$ cat src/rtl/mem_port_arbiter_pkg.sv
// Shared types for the two-port memory arbiter: word type, FSM states, port ids
// and the A/B selection rule.
package mem_port_arbiter_pkg;

   typedef logic [15:0] lc3b_word;

   typedef enum logic [1:0] {
      ARB_IDLE   = 2'd0,
      ARB_BUSY_A = 2'd1,
      ARB_BUSY_B = 2'd2
   } arb_state_t;

   typedef enum logic {
      PORT_A = 1'b0,
      PORT_B = 1'b1
   } arb_port_t;

   // On a tie, round-robin hands the port to whoever did not win last; fixed priority favours A.
   function automatic arb_port_t pick_winner(input logic      req_a,
                                             input logic      req_b,
                                             input arb_port_t last_grant,
                                             input logic      rr_en);
      arb_port_t w;
      if (req_a && req_b) begin
         w = (rr_en && last_grant == PORT_A) ? PORT_B : PORT_A;
      end else begin
         w = req_a ? PORT_A : PORT_B;
      end
      return w;
   endfunction

endpackage

$ cat src/rtl/mem_port_arbiter_req_latch.sv
// Holds the winning request while it is presented to memory; load captures a new
// request, clear drops only the strobes so address/data stay stable.
module mem_req_latch #(
   parameter int ADDR_W = 16,
   parameter int DATA_W = 16,
   parameter int MASK_W = 2
) (
   input  logic              clk,
   input  logic              rst,
   input  logic              load,
   input  logic              clear,
   input  logic              read_in,
   input  logic              write_in,
   input  logic [MASK_W-1:0] wmask_in,
   input  logic [ADDR_W-1:0] address_in,
   input  logic [DATA_W-1:0] wdata_in,
   output logic              read_q,
   output logic              write_q,
   output logic [MASK_W-1:0] wmask_q,
   output logic [ADDR_W-1:0] address_q,
   output logic [DATA_W-1:0] wdata_q
);

   logic              read_d;
   logic              write_d;
   logic [MASK_W-1:0] wmask_d;
   logic [ADDR_W-1:0] address_d;
   logic [DATA_W-1:0] wdata_d;

   // A request with both strobes set is treated as a write.
   always_comb begin
      read_d    = read_q;
      write_d   = write_q;
      wmask_d   = wmask_q;
      address_d = address_q;
      wdata_d   = wdata_q;
      if (load) begin
         read_d    = read_in & ~write_in;
         write_d   = write_in;
         wmask_d   = wmask_in;
         address_d = address_in;
         wdata_d   = wdata_in;
      end else if (clear) begin
         read_d  = 1'b0;
         write_d = 1'b0;
      end
   end

   always_ff @(posedge clk or posedge rst) begin
      if (rst) begin
         read_q    <= 1'b0;
         write_q   <= 1'b0;
         wmask_q   <= '0;
         address_q <= '0;
         wdata_q   <= '0;
      end else begin
         read_q    <= read_d;
         write_q   <= write_d;
         wmask_q   <= wmask_d;
         address_q <= address_d;
         wdata_q   <= wdata_d;
      end
   end

endmodule

$ cat src/rtl/mem_port_arbiter.sv
// Shares one memory port between instruction fetch (A) and data (B); the winner's
// request is latched at grant and held until mem_resp.
module mem_port_arbiter
   import mem_port_arbiter_pkg::*;
#(
   parameter int ADDR_W = 16,
   parameter int DATA_W = 16,
   parameter int MASK_W = 2,
   parameter int RR_EN  = 1
) (
   input  logic              clk,
   input  logic              rst,
   input  logic              read_a,
   input  logic              write_a,
   input  logic [MASK_W-1:0] wmask_a,
   input  logic [ADDR_W-1:0] address_a,
   input  logic [DATA_W-1:0] wdata_a,
   output logic              resp_a,
   output logic [DATA_W-1:0] rdata_a,
   input  logic              read_b,
   input  logic              write_b,
   input  logic [MASK_W-1:0] wmask_b,
   input  logic [ADDR_W-1:0] address_b,
   input  logic [DATA_W-1:0] wdata_b,
   output logic              resp_b,
   output logic [DATA_W-1:0] rdata_b,
   output logic              mem_read,
   output logic              mem_write,
   output logic [MASK_W-1:0] mem_wmask,
   output logic [ADDR_W-1:0] mem_address,
   output logic [DATA_W-1:0] mem_wdata,
   input  logic              mem_resp,
   input  logic [DATA_W-1:0] mem_rdata
);

   arb_state_t        state_q, state_d;
   arb_port_t         last_q, last_d;
   arb_port_t         winner;
   logic              req_a, req_b;
   logic              load, clear;
   logic              sel_read, sel_write;
   logic [MASK_W-1:0] sel_wmask;
   logic [ADDR_W-1:0] sel_address;
   logic [DATA_W-1:0] sel_wdata;

   // Grants only happen from IDLE, which forces one idle cycle between transactions.
   always_comb begin
      req_a   = read_a | write_a;
      req_b   = read_b | write_b;
      winner  = pick_winner(req_a, req_b, last_q, RR_EN != 0);
      state_d = state_q;
      last_d  = last_q;
      load    = 1'b0;
      clear   = 1'b0;
      case (state_q)
         ARB_IDLE: begin
            if (req_a || req_b) begin
               load    = 1'b1;
               last_d  = winner;
               state_d = (winner == PORT_A) ? ARB_BUSY_A : ARB_BUSY_B;
            end
         end
         ARB_BUSY_A, ARB_BUSY_B: begin
            if (mem_resp) begin
               clear   = 1'b1;
               state_d = ARB_IDLE;
            end
         end
         default: state_d = ARB_IDLE;
      endcase
   end

   assign sel_read    = (winner == PORT_B) ? read_b    : read_a;
   assign sel_write   = (winner == PORT_B) ? write_b   : write_a;
   assign sel_wmask   = (winner == PORT_B) ? wmask_b   : wmask_a;
   assign sel_address = (winner == PORT_B) ? address_b : address_a;
   assign sel_wdata   = (winner == PORT_B) ? wdata_b   : wdata_a;

   // Reset leaves last grant on B so that A wins the very first tie.
   always_ff @(posedge clk or posedge rst) begin
      if (rst) begin
         state_q <= ARB_IDLE;
         last_q  <= PORT_B;
      end else begin
         state_q <= state_d;
         last_q  <= last_d;
      end
   end

   mem_req_latch #(
      .ADDR_W(ADDR_W),
      .DATA_W(DATA_W),
      .MASK_W(MASK_W)
   ) u_req_latch (
      .clk       (clk),
      .rst       (rst),
      .load      (load),
      .clear     (clear),
      .read_in   (sel_read),
      .write_in  (sel_write),
      .wmask_in  (sel_wmask),
      .address_in(sel_address),
      .wdata_in  (sel_wdata),
      .read_q    (mem_read),
      .write_q   (mem_write),
      .wmask_q   (mem_wmask),
      .address_q (mem_address),
      .wdata_q   (mem_wdata)
   );

   assign resp_a  = mem_resp & (state_q == ARB_BUSY_A);
   assign resp_b  = mem_resp & (state_q == ARB_BUSY_B);
   assign rdata_a = mem_rdata;
   assign rdata_b = mem_rdata;

endmodule

$ cat config.mk
export PLATFORM = asap7
export DESIGN_NAME = mem_port_arbiter
export DESIGN_NICKNAME = d
export VERILOG_FILES = /design/src/rtl/mem_port_arbiter_pkg.sv /design/src/rtl/mem_port_arbiter_req_latch.sv /design/src/rtl/mem_port_arbiter.sv
export SDC_FILE = /design/constraint.sdc
export NUM_CORES = 1
export LEC_CHECK = 0
export BUFFER_PORTS_ARGS = -buffer_cell BUFx2_ASAP7_75t_R
export CORE_MARGIN = 2
export CORE_UTILIZATION = 45
export CORNER = WC
export CTS_BUF_LIST = BUFx4_ASAP7_75t_R BUFx8_ASAP7_75t_R BUFx16f_ASAP7_75t_R
export DETAILED_ROUTE_END_ITERATION = 16
export GPL_TIMING_DRIVEN = 0
export PLACE_DENSITY = 0.82
export SLEW_MARGIN = 10
export SYNTH_ARGS = -nofsm -noshare
export SYNTH_HDL_FRONTEND = slang
export SYNTH_SLANG_ARGS = --single-unit
$ cat constraint.sdc
# times in ps, capacitances in fF
create_clock -name clk -period 480 [get_ports clk]
set_clock_uncertainty 20 [all_clocks]
set_input_delay 72 -clock clk [delete_from_list [all_inputs] [get_ports clk]]
set_output_delay 72 -clock clk [all_outputs]
set_load 2 [all_outputs]
## After elaboration in Yosys (flattened, before gate mapping)

Index checks and enable logic that the tools add are counted.

| word-level totals | value |
|---|---|
| input port bits | 91 |
| bits in registers | 39 |
| word-level logic and storage cells | 43 |

| cells by class | value |
|---|---|
| reduce and logical (&&, ||, !) cells | 7 |
| mux-type cells | 19 |
| eq/ne operators | 4 |
| bitwise gates (word level) | 6 |

Operators by type and width:

| cell | number |
|---|---|
| two-way mux 16 bit | 2 |
| two-way mux 1 bit | 12 |
| two-way mux 2 bit | 4 |
| inequality test 2 bit (second input constant) | 2 |
| case mux 2 bit (2 select lines) | 1 |
| AND reduction 2 bit | 2 |
| AND 1 bit | 3 |
| equality test 2 x 1 -> 1 bit (second input constant) | 1 |
| equality test 2 bit (second input constant) | 1 |
| logical NOT 2 bit | 1 |
| bitwise OR 1 bit | 2 |
| nonzero test 2 bit | 1 |
| OR reduction 2 bit | 1 |
| logical AND 1 bit | 1 |
| logical OR 1 bit | 1 |
| NOT 1 bit | 1 |

## Logic depth before layout (Yosys ltp)

Gate-level depths: netlist (run 1).

| depth | value |
|---|---|
| word-level depth | 7 |
| mapped depth | 6 |

## By module

A second synthesis (run 1) with hierarchy kept.

| second synthesis, totals | value |
|---|---|
| cell total of the unflattened synthesis | 335 |
| area, all modules | 40.430 sq um |

Modules (own cells, without submodules):

| module | seq. area each (sq um) | area an instance (sq um) | times used | cells an instance |
|---|---|---|---|---|
| mem_req_latch | 13.647 | 25.632 | 1 | 191 |
| mem_port_arbiter | 1.137 | 14.799 | 1 | 144 |

## Least setup slack after synthesis (run 1)

No wires, ideal clock.

| path | value |
|---|---|
| kind | in2reg |
| from | input read_a |
| to | register u_req_latch.address_q[10] |
| cell stages on the path | 6 |
| library setup time | 34.1 ps |
| buffers on the path | 2 |
| data arrival time | 296.9 ps |
| slack | 129.0 ps |
| path through | OR4x1 NAND3x1 BUFx6f BUFx12f AO21x1 OA22x2 |

| on the way | value |
|---|---|
| longest elaborated chain between the ends | 4 |

Ends and longest elaborated chain:

| element | line | RTL |
|---|---|---|
| from (decl) | mem_port_arbiter.sv:13 | `input logic read_a,` |
| bitwise OR 1 bit (*) | mem_port_arbiter.sv:48 | `req_a = read_a \| write_a;` |
| two-way mux 1 bit, or another cell as far along | mem_port_arbiter_pkg.sv:27 | `w = req_a ? PORT_A : PORT_B;` |
| two-way mux 1 bit (on tied branches) | mem_port_arbiter_pkg.sv:24, mem_port_arbiter.sv:57 |  |
| two-way mux 16 bit / two-way mux 1 bit (equally long branches) | mem_port_arbiter.sv:76, mem_port_arbiter.sv:55 |  |
| to (signal assigned) | mem_port_arbiter_req_latch.sv:60 | `address_q <= address_d;` |
| to (decl) | mem_port_arbiter_req_latch.sv:20 | `output logic [ADDR_W-1:0] address_q,` |

Every way passes the cells marked *; elsewhere a longest branch is shown, timed or not.
A chain may end at the register's enable or synchronous reset.

## Worst setup path after layout (run 1)

| path | value |
|---|---|
| from | register state_q[0] |
| to | output resp_a |

| on the way | value |
|---|---|
| longest elaborated chain between the ends | 2 |

Ends and longest elaborated chain:

| element | line | RTL |
|---|---|---|
| from (decl) | mem_port_arbiter.sv:36 | `arb_state_t state_q, state_d;` |
| from (signal assigned) | mem_port_arbiter.sv:85 | `state_q <= state_d;` |
| equality test 2 x 1 -> 1 bit | mem_port_arbiter.sv:111 | `assign resp_a = mem_resp & (state_q == ARB_BUSY_A);` |
| AND 1 bit | mem_port_arbiter.sv:111 |  |
| to (decl) | mem_port_arbiter.sv:18 | `output logic resp_a,` |

No other way between the ends.

==> reports/metrics.cfg, run 1 <==
[grt]
grtUsageTotal_pct = 7.587
grt-ovfl-total = 0
first_global_vias = 2962
grt_max_degree = 19
grt_pass1_wl_um = 1572

[layout]
layout.area.seq_um2 = 14.78
n_fill_cell = 430
area_delta_synth_final_pct = 45.36
fin_nets = 535
n_antenna_cell = 0
multi_input_area_um2 = 13.24
drive_gt1_share_pct = 62.84
post-route-util_pct = 68.07

[logic_synthesis]
synth.most_common_cell = BUFx2
synth-compound-area-share_pct = 27.43
syn_inst = 252
synthSimpleGateAreaFrac_pct = 11.44
synth-seq-cells = 39
synth_comb_area_leader = compound AO/OA/AOI/OAI gates
synth_area_um2 = 33.65
ys_top_cells_by_count = 41 x BUFx2, 40 x INVx1, 39 x DFFASRHQNx1
synth_top_flop_cell = DFFASRHQNx1
avgSynthCellArea_um2 = 0.1335
ys_top_cells_by_area = DFFASRHQNx1 44%, OA22x2 15%, AND2x2 9.1%
yosysSeqAreaShare_pct = 43.93
ys_types = 21
synthXorXnorAreaFrac_pct = 0.4766
synth_top_area_share_pct = 43.93
synth_fa_ha_area_share_pct = 0
ys_async_sr_fraction_pct = 100.0
yosysTopAreaCell = DFFASRHQNx1
synth_warnings = 1

[clock_tree]
h-tree-depth = 2
insertion_delay_ps = 79
clockRootBuffer = BUFx4
path_clk_slew_ps = 32
cts.sink_count = 39
cts_resized = 0
cts_buffers = 5
cts_tree = built
clockBufferDepth = 2

[routing]
vias = 2958
routedWlPerCell_um = 2.012
drc_errors = 0
routed_wl_um = 1018
ant_nets = 0
viasPerCell = 5.846
first_iter_violations = 65
first_pass_iters = 2

[pwr]
p_total_w = 0.0004964
power.leakage_nw = 475.9
ir_drop_mv = 2.690
p_per_area_nw_per_um2 = 10150

[place]
place_ws_ps = 75.20
port_buffers = 144
gp_congestion = 0.5516
place_hpwl_um = 864.1

[run_status]
status = completed

[setup_path]
worst-r2r-setup-slack_ps = 98
regToRegStartpoint = last_q
worstPathMaxFanout = 6
path_class = reg -> out
cp-end-kind = output pin
arrival_ps = 327
worstPathRequired_ps = 388
cp-startpoint = state_q[0]
crit_path_start_kind = flop

[hold_path]
hp-class = in -> async

[timing]
fin_crit_ps = 419.3
worst_slack_ps = 60.72
slew_headroom_pct = 68.20
tightest_slew_ps = 101.8
fin_crit_sh_pct = 87.35
setup_viol_count_final = 0
rsz0062_at_grt = false
slew_viol_final = 0
fin_tns_setup_ps = 0
fmax_ghz = 2.385
hold_viol = 0

[floorplanning]
core_area_um2 = 71.86
io_pins = 161
die_h_um = 12.65
start_util_pct = 46.83
die-area_um2 = 159.9
die_w_um = 12.65
fp-row-count = 31

[job]
cap_violations = 0

-- repair_timing --
| item | CTS | global route |
|---|---|---|
| setup buffers | 0 | 0 |
| hold endpoints to repair | 5 | 0 |
| hold buffers | 1 | 0 |
-- final cells by class --
class,instances,area share (%)
flip-flops and latches,39,30.22
multi-input cells,124,27.06
repair buffers,147,22.56
plain buffers,48,7.839
well taps,62,3.696
inverters,40,3.607
tie cells,39,3.487
clock buffers,6,1.401
clock inverters,1,0.1192
-- metrics by stage --
stage	std cells	area (µm²)	hold WS [ps]
global route	506	48.92	1.888
finish	506	48.92	6.411
global placement	496	47.62	85.22
detailed placement	498	48.10	64.93
floorplan	290	35.31	75.09
CTS	506	48.92	2.470
-- state kept, by name (all words and copies together) (netlist names) --
| name | cells |
|---|---|
| u_req_latch.address_q | 16 |
| u_req_latch.wdata_q | 16 |
| state_q | 2 |
| u_req_latch.wmask_q | 2 |
| last_q | 1 |
| u_req_latch.read_q | 1 |
| u_req_latch.write_q | 1 |
-- cell families (layout without fill, tap and decap cells) --
kind of cell | Yosys count | in the layout
simple gates | 43 | 43
flops | 39 | 39
buf+inv | 88 | 242
xor+xnor | 1 | 1
compound gates | 80 | 80
other cells | 1 | 39
-- metal layers --
layer / GRT usage [%] / routed length [µm] / up-vias
M1: - / - / 1133
M2: 13.76 / 323 / 1473
M3: 13.33 / 420 / 233
M4: 4.144 / 120 / 113
M5: 6.710 / 153 / 4
M6: 0 / 0 / 2
M7: 0 / 0 / -
-- final timing paths --
kind,endpoint,cells past startpoint
worst max-delay path,resp_a,3
worst min-delay path,u_req_latch.wdata_q[9],3
worst max register to register,u_req_latch.wdata_q[2],5
worst min register to register,u_req_latch.write_q,2
max in group asynchronous,last_q,5
min in group clk,u_req_latch.read_q,3
-- critical path, stage by stage, from the launching register on --
cell and delay, ps:
DFFASRHQNx1 127, INVx1 44, AND3x1 44, BUFx2 33
-- where the power goes --
group | total (W) | switching (W) | internal, W
logic | 0.000297 | 0.000138 | 0.000159
registers | 0.000155 | 0.0000152 | 0.000139
clock network | 0.0000444 | 0.0000237 | 0.0000206
-- layout by cell type (no fill, tap or decap), types with 2 or more instances in the layout --
cell type | Yosys | layout
BUFx2 | 41 | 186
AO21x1 | 35 | 35
AND2x2 | 35 | 35
INVx1 | 40 | 39
BUFx12 | 0 | 2
BUFx3 | 5 | 5
OAI21x1 | 3 | 3
OA21x2 | 5 | 5
INVx2 | 0 | 2
TIEHIx1 | 1 | 39
NAND2x1 | 2 | 2
BUFx4 | 0 | 5
OA22x2 | 34 | 34
AND3x1 | 3 | 3
DFFASRHQNx1 | 39 | 39
(Power assumes the default switching activity.)
==> run 2: changes to the inputs <==
--- a/config.mk
+++ b/config.mk
@@ -14,4 +14,5 @@
 export GPL_TIMING_DRIVEN = 0
 export PLACE_DENSITY = 0.82
+export REMOVE_ABC_BUFFERS = 1
 export SLEW_MARGIN = 10
 export SYNTH_ARGS = -nofsm -noshare
==> constraint.sdc (replaced) <==
# times in ps, capacitances in fF
create_clock -name clk -period 480 [get_ports clk]
set_clock_uncertainty 20 [all_clocks]
set_input_delay 24 -clock clk [delete_from_list [all_inputs] [get_ports clk]]
set_output_delay 24 -clock clk [all_outputs]
set_load 2 [all_outputs]
==> run 2 against run 1 <==
- sequential power about the same
- sequential share of layout area is 0.30 points lower
- worst hold slack got worse by 3.3 ps
- critical path type is now reg -> reg
- critical endpoint is now u_req_latch.wdata_q[3]
- largest power group unchanged
==> reports/metrics.cfg, run 2 (synthesized netlist as in run 1, its figures left out) <==
[run_status]
status = completed

[floorplanning]
die_w_um = 12.65
die-area_um2 = 159.9
core_area_um2 = 71.86
start_util_pct = 46.83
die_h_um = 12.65
fp-row-count = 31
io_pins = 161

[grt]
grtUsageTotal_pct = 7.594
first_global_vias = 3092
grt_max_degree = 36
grt-ovfl-total = 0
grt_pass1_wl_um = 1584

[timing]
fin_crit_ps = 433.4
fmax_ghz = 2.307
worst_slack_ps = 46.59
tightest_slew_ps = 202.1
rsz0062_at_grt = false
fin_crit_sh_pct = 90.29
setup_viol_count_final = 0
hold_slack_ps = 3.138
fin_tns_setup_ps = 0
slew_headroom_pct = 36.85
slew_viol_final = 0
hold_viol = 0

[routing]
vias = 3014
first_pass_iters = 3
wl_m2_um = 302
wl_m4_um = 158
drc_errors = 0
routed_wl_um = 1024
ant_nets = 0
viasPerCell = 5.910
dr_wl_m3_um = 464
first_iter_violations = 81
routedWlPerCell_um = 2.008

[layout]
fin_nets = 540
final_common_cell = BUFx2
layout_common_cells = 187 x BUFx2, 39 x INVx1, 39 x DFFASRHQNx1, 39 x TIEHIx1
drive_gt1_share_pct = 63.17
n_antenna_cell = 0
area_delta_synth_final_pct = 46.84
reg_top3 = u_req_latch.address_q (16), u_req_latch.wdata_q (16)
final_area_um2 = 49.41

[setup_path]
crit_end = u_req_latch.wdata_q[3]
crit_path_start_kind = flop
r2r_end = u_req_latch.wdata_q[3]
regToRegStartpoint = last_q
rr_worst_depth = 5
worst-r2r-setup-slack_ps = 47
cp-startpoint = last_q
worstPathMaxFanout = 35
path_class = reg -> reg
cp-end-kind = flop
arrival_ps = 464
worstPathRequired_ps = 511

[pwr]
power.leakage_nw = 483.2
p_total_w = 0.0005428
p_per_area_nw_per_um2 = 10990
ir_drop_mv = 2.658

[place]
gp_congestion = 0.5488
port_buffers = 112
place_area_um2 = 43.33
place_hpwl_um = 785.3
place_ws_ps = 74.55

[clock_tree]
h-tree-depth = 2
insertion_delay_ps = 77
clockRootBuffer = BUFx4
clockBufferDepth = 2
path_clk_slew_ps = 30
cts.sink_count = 39
cts_buffers = 5
cts_tree = built

[job]
cap_violations = 0

[hold_path]
min-delay-start = read_a
hp-class = in -> reg

-- run 2: through the flow --
| stage | util [%] | cells |
|---|---|---|
| final | 68.76 | 510 |
| after global routing | 68.76 | 510 |
| after CTS | 68.76 | 510 |
| after detailed placement | 60.30 | 429 |
| after global placement | 57.68 | 416 |
| after floorplan | - | 242 |
-- run 2: cell type report --
cell class | count | area (µm²)
tie cells | 39 | 1.706
inverters | 40 | 1.764
multi-input cells | 124 | 13.24
well taps | 62 | 1.808
repair buffers | 200 | 15.50
fillers | 385 | 22.45
clock buffers | 6 | 0.6124
flip-flops and latches | 39 | 14.78
-- run 2: worst max-delay path, cell delays in order (launching register included) --
cell	delay [ps]
DFFASRHQNx1	113
OAI21x1	31
OA21x2	119
AO21x1	56
OA22x2	33
BUFx2	25
-- run 2: metal layers --
metal | global-route usage, % | vias up
M7 | 0 | -
M3 | 15.10 | 225
M2 | 12.79 | 1511
M5 | 2.865 | 24
M4 | 5.934 | 104
M6 | 1.133 | 8
M1 | - | 1142
-- run 2: what timing repair did --
action | CTS | global route
endpoints found under the hold margin | 62 | 0
endpoints found under the setup margin | 0 | 0
setup buffers | 0 | 0
gates resized for setup | 0 | 0
hold buffers | 75 | 0
-- run 2: power breakdown --
part / internal (W) / total, W / switching [W]
clock network: 0.0000176 / 0.0000397 / 0.0000221
registers: 0.000139 / 0.000155 / 0.0000154
logic: 0.000197 / 0.000348 / 0.000151
total: 0.000354 / 0.000543 / 0.000188
-- run 2: worst min-delay path by stage --
stage	slack, ps	cells after the start	endpoint
after floorplan	27	2	u_req_latch.read_q
after global placement	28	0	rdata_b[6]
after detailed placement	20	2	u_req_latch.wdata_q[4]
after CTS	0.04	4	state_q[1]
after global routing	3	3	last_q
final	3	3	last_q
==> run 3: changes to the inputs <==
CORE_ASPECT_RATIO = 1.25   (was unset)
==> run 3 against run 2 <==
- sequential power about the same
- clock power up 2%
- routed wire length down 0.49%
- core utilization about the same
- critical endpoint is now u_req_latch.wdata_q[0]
- largest cell class unchanged
==> reports/metrics.cfg, run 3 (synthesized netlist as in run 1, its figures left out) <==
[run_status]
status = completed

[pwr]
p_total_w = 0.0005473
p_per_area_nw_per_um2 = 10990
ir_drop_mv = 2.509
power.leakage_nw = 485.6

[layout]
n_fill_cell = 357
fin_nets = 542
post-route-util_pct = 68.71
final_common_cell = BUFx2
final_area_um2 = 49.79
drive_gt1_share_pct = 63.33
area_delta_synth_final_pct = 47.96
layout.area.seq_um2 = 14.78
layout_common_cells = 189 x BUFx2, 39 x INVx1, 39 x DFFASRHQNx1, 39 x TIEHIx1
reg_top3 = u_req_latch.address_q (16), u_req_latch.wdata_q (16)
multi_input_area_um2 = 13.24
n_antenna_cell = 0

[hold_path]
holdPathStages = 4
hp-class = in -> reg
min_to = u_req_latch.write_q
min-delay-start = read_b

[routing]
ant_nets = 0
first_pass_iters = 4
drc_errors = 0
routed_wl_um = 1019
viasPerCell = 5.960
vias = 3099
first_iter_violations = 59
routedWlPerCell_um = 1.960

[timing]
setup_viol_count_final = 0
tightest_slew_ps = 200.5
slew_viol_final = 0
fmax_ghz = 2.313
rsz0062_at_grt = false
fin_crit_ps = 432.4
slew_headroom_pct = 37.36
hold_slack_ps = 8.347
hold_viol = 0
fin_tns_setup_ps = 0
fin_crit_sh_pct = 90.07

[clock_tree]
post-cts-setup-buffers = 0
cts_buffers = 5
cts_tree = built
clockRootBuffer = BUFx4
insertion_delay_ps = 78
path_clk_slew_ps = 33
clockBufferDepth = 2
cts.sink_count = 39
h-tree-depth = 2

[place]
gp_congestion = 0.5514
place_area_um2 = 43.57
place_hpwl_um = 775.4
port_buffers = 112

[grt]
grtUsageTotal_pct = 7.434
first_global_vias = 3050
grt_pass1_wl_um = 1523
grt-ovfl-total = 0
grt_max_degree = 36

[setup_path]
max_stage_delay_ps = 120
cp_slowest_cell = OA21x2
cp-startpoint = last_q
worst-r2r-setup-slack_ps = 48
crit_chain = OAI21x1, OA21x2, AO21x1, OA22x2, BUFx2
arrival_ps = 465
r2r_end = u_req_latch.wdata_q[0]
path_buf_inv = 1
worstPathRequired_ps = 512
critical-path-top-delay-family = compound AO/OA/AOI/OAI gates
worstPathMaxFanout = 35
cp-end-kind = flop
path_class = reg -> reg
rr_worst_depth = 5
regToRegStartpoint = last_q
crit_path_start_kind = flop

[floorplanning]
core_area_um2 = 72.46
start_util_pct = 46.44
die-area_um2 = 160.4
die_w_um = 11.73
die_h_um = 13.67
fp-row-count = 35
io_pins = 161

[job]
cap_violations = 0

==> run 3: changes by cell type in the layout (fill, tap and decap cells not counted) <==
cell    previous run  this run
BUFx12             1         0
BUFx2            187       189
BUFx3              1         0
BUFx4f             4         3
BUFx6f             6         9
==> run 3: worst max path at each step <==
stage / cells past startpoint / endpoint
6_report: 5 / u_req_latch.wdata_q[0]
5_1_grt: 5 / u_req_latch.address_q[14]
4_1_cts: 5 / u_req_latch.wdata_q[12]
3_5_place_dp: 4 / u_req_latch.wdata_q[12]
3_3_place_gp: 3 / u_req_latch.wdata_q[5]
2_1_floorplan: 3 / u_req_latch.address_q[0]
==> run 3: repair_timing <==
item,4_1_cts,5_1_grt
resized for setup,0,0
endpoints found under the hold margin,50,0
hold buffers,77,0
==> run 3: metal layers <==
metal	wire, µm	GRT usage (%)	up-vias
M7	0	0	-
M6	17	1.307	4
M5	96	3.248	22
M4	165	6.220	125
M3	438	14.14	244
M2	301	12.47	1558
M1	-	-	1146
==> run 3: area by class of cell <==
class | instances | area share [%]
Sequential cell | 39 | 29.69
Tie cell | 39 | 3.426
Tap cell | 70 | 4.100
Clock buffer | 6 | 1.230
Inverter | 40 | 3.543
Multi-Input combinational cell | 124 | 26.59
Timing Repair Buffer | 202 | 31.42
==> run 3: power breakdown <==
group | internal [W] | leakage (nW) | total [W] | switching [W]
registers | 0.000139 | 101 | 0.000155 | 0.0000154
clock network | 0.0000177 | 9.90 | 0.0000405 | 0.0000228
logic | 0.000200 | 375 | 0.000352 | 0.000152
==> run 3: tightest hold or removal path, delay by kind of cell <==
family | cells | cell delay, ps
compound gates | 3 | 88
buf+inv | 1 | 22
==> run 3: stage by stage <==
step | setup WS (ps) | std cells
global route | 36.60 | 520
CTS | 52.41 | 520
detailed placement | 82.25 | 437
finish | 47.65 | 520
floorplan | 42.40 | 242
global placement | -24.87 | 424
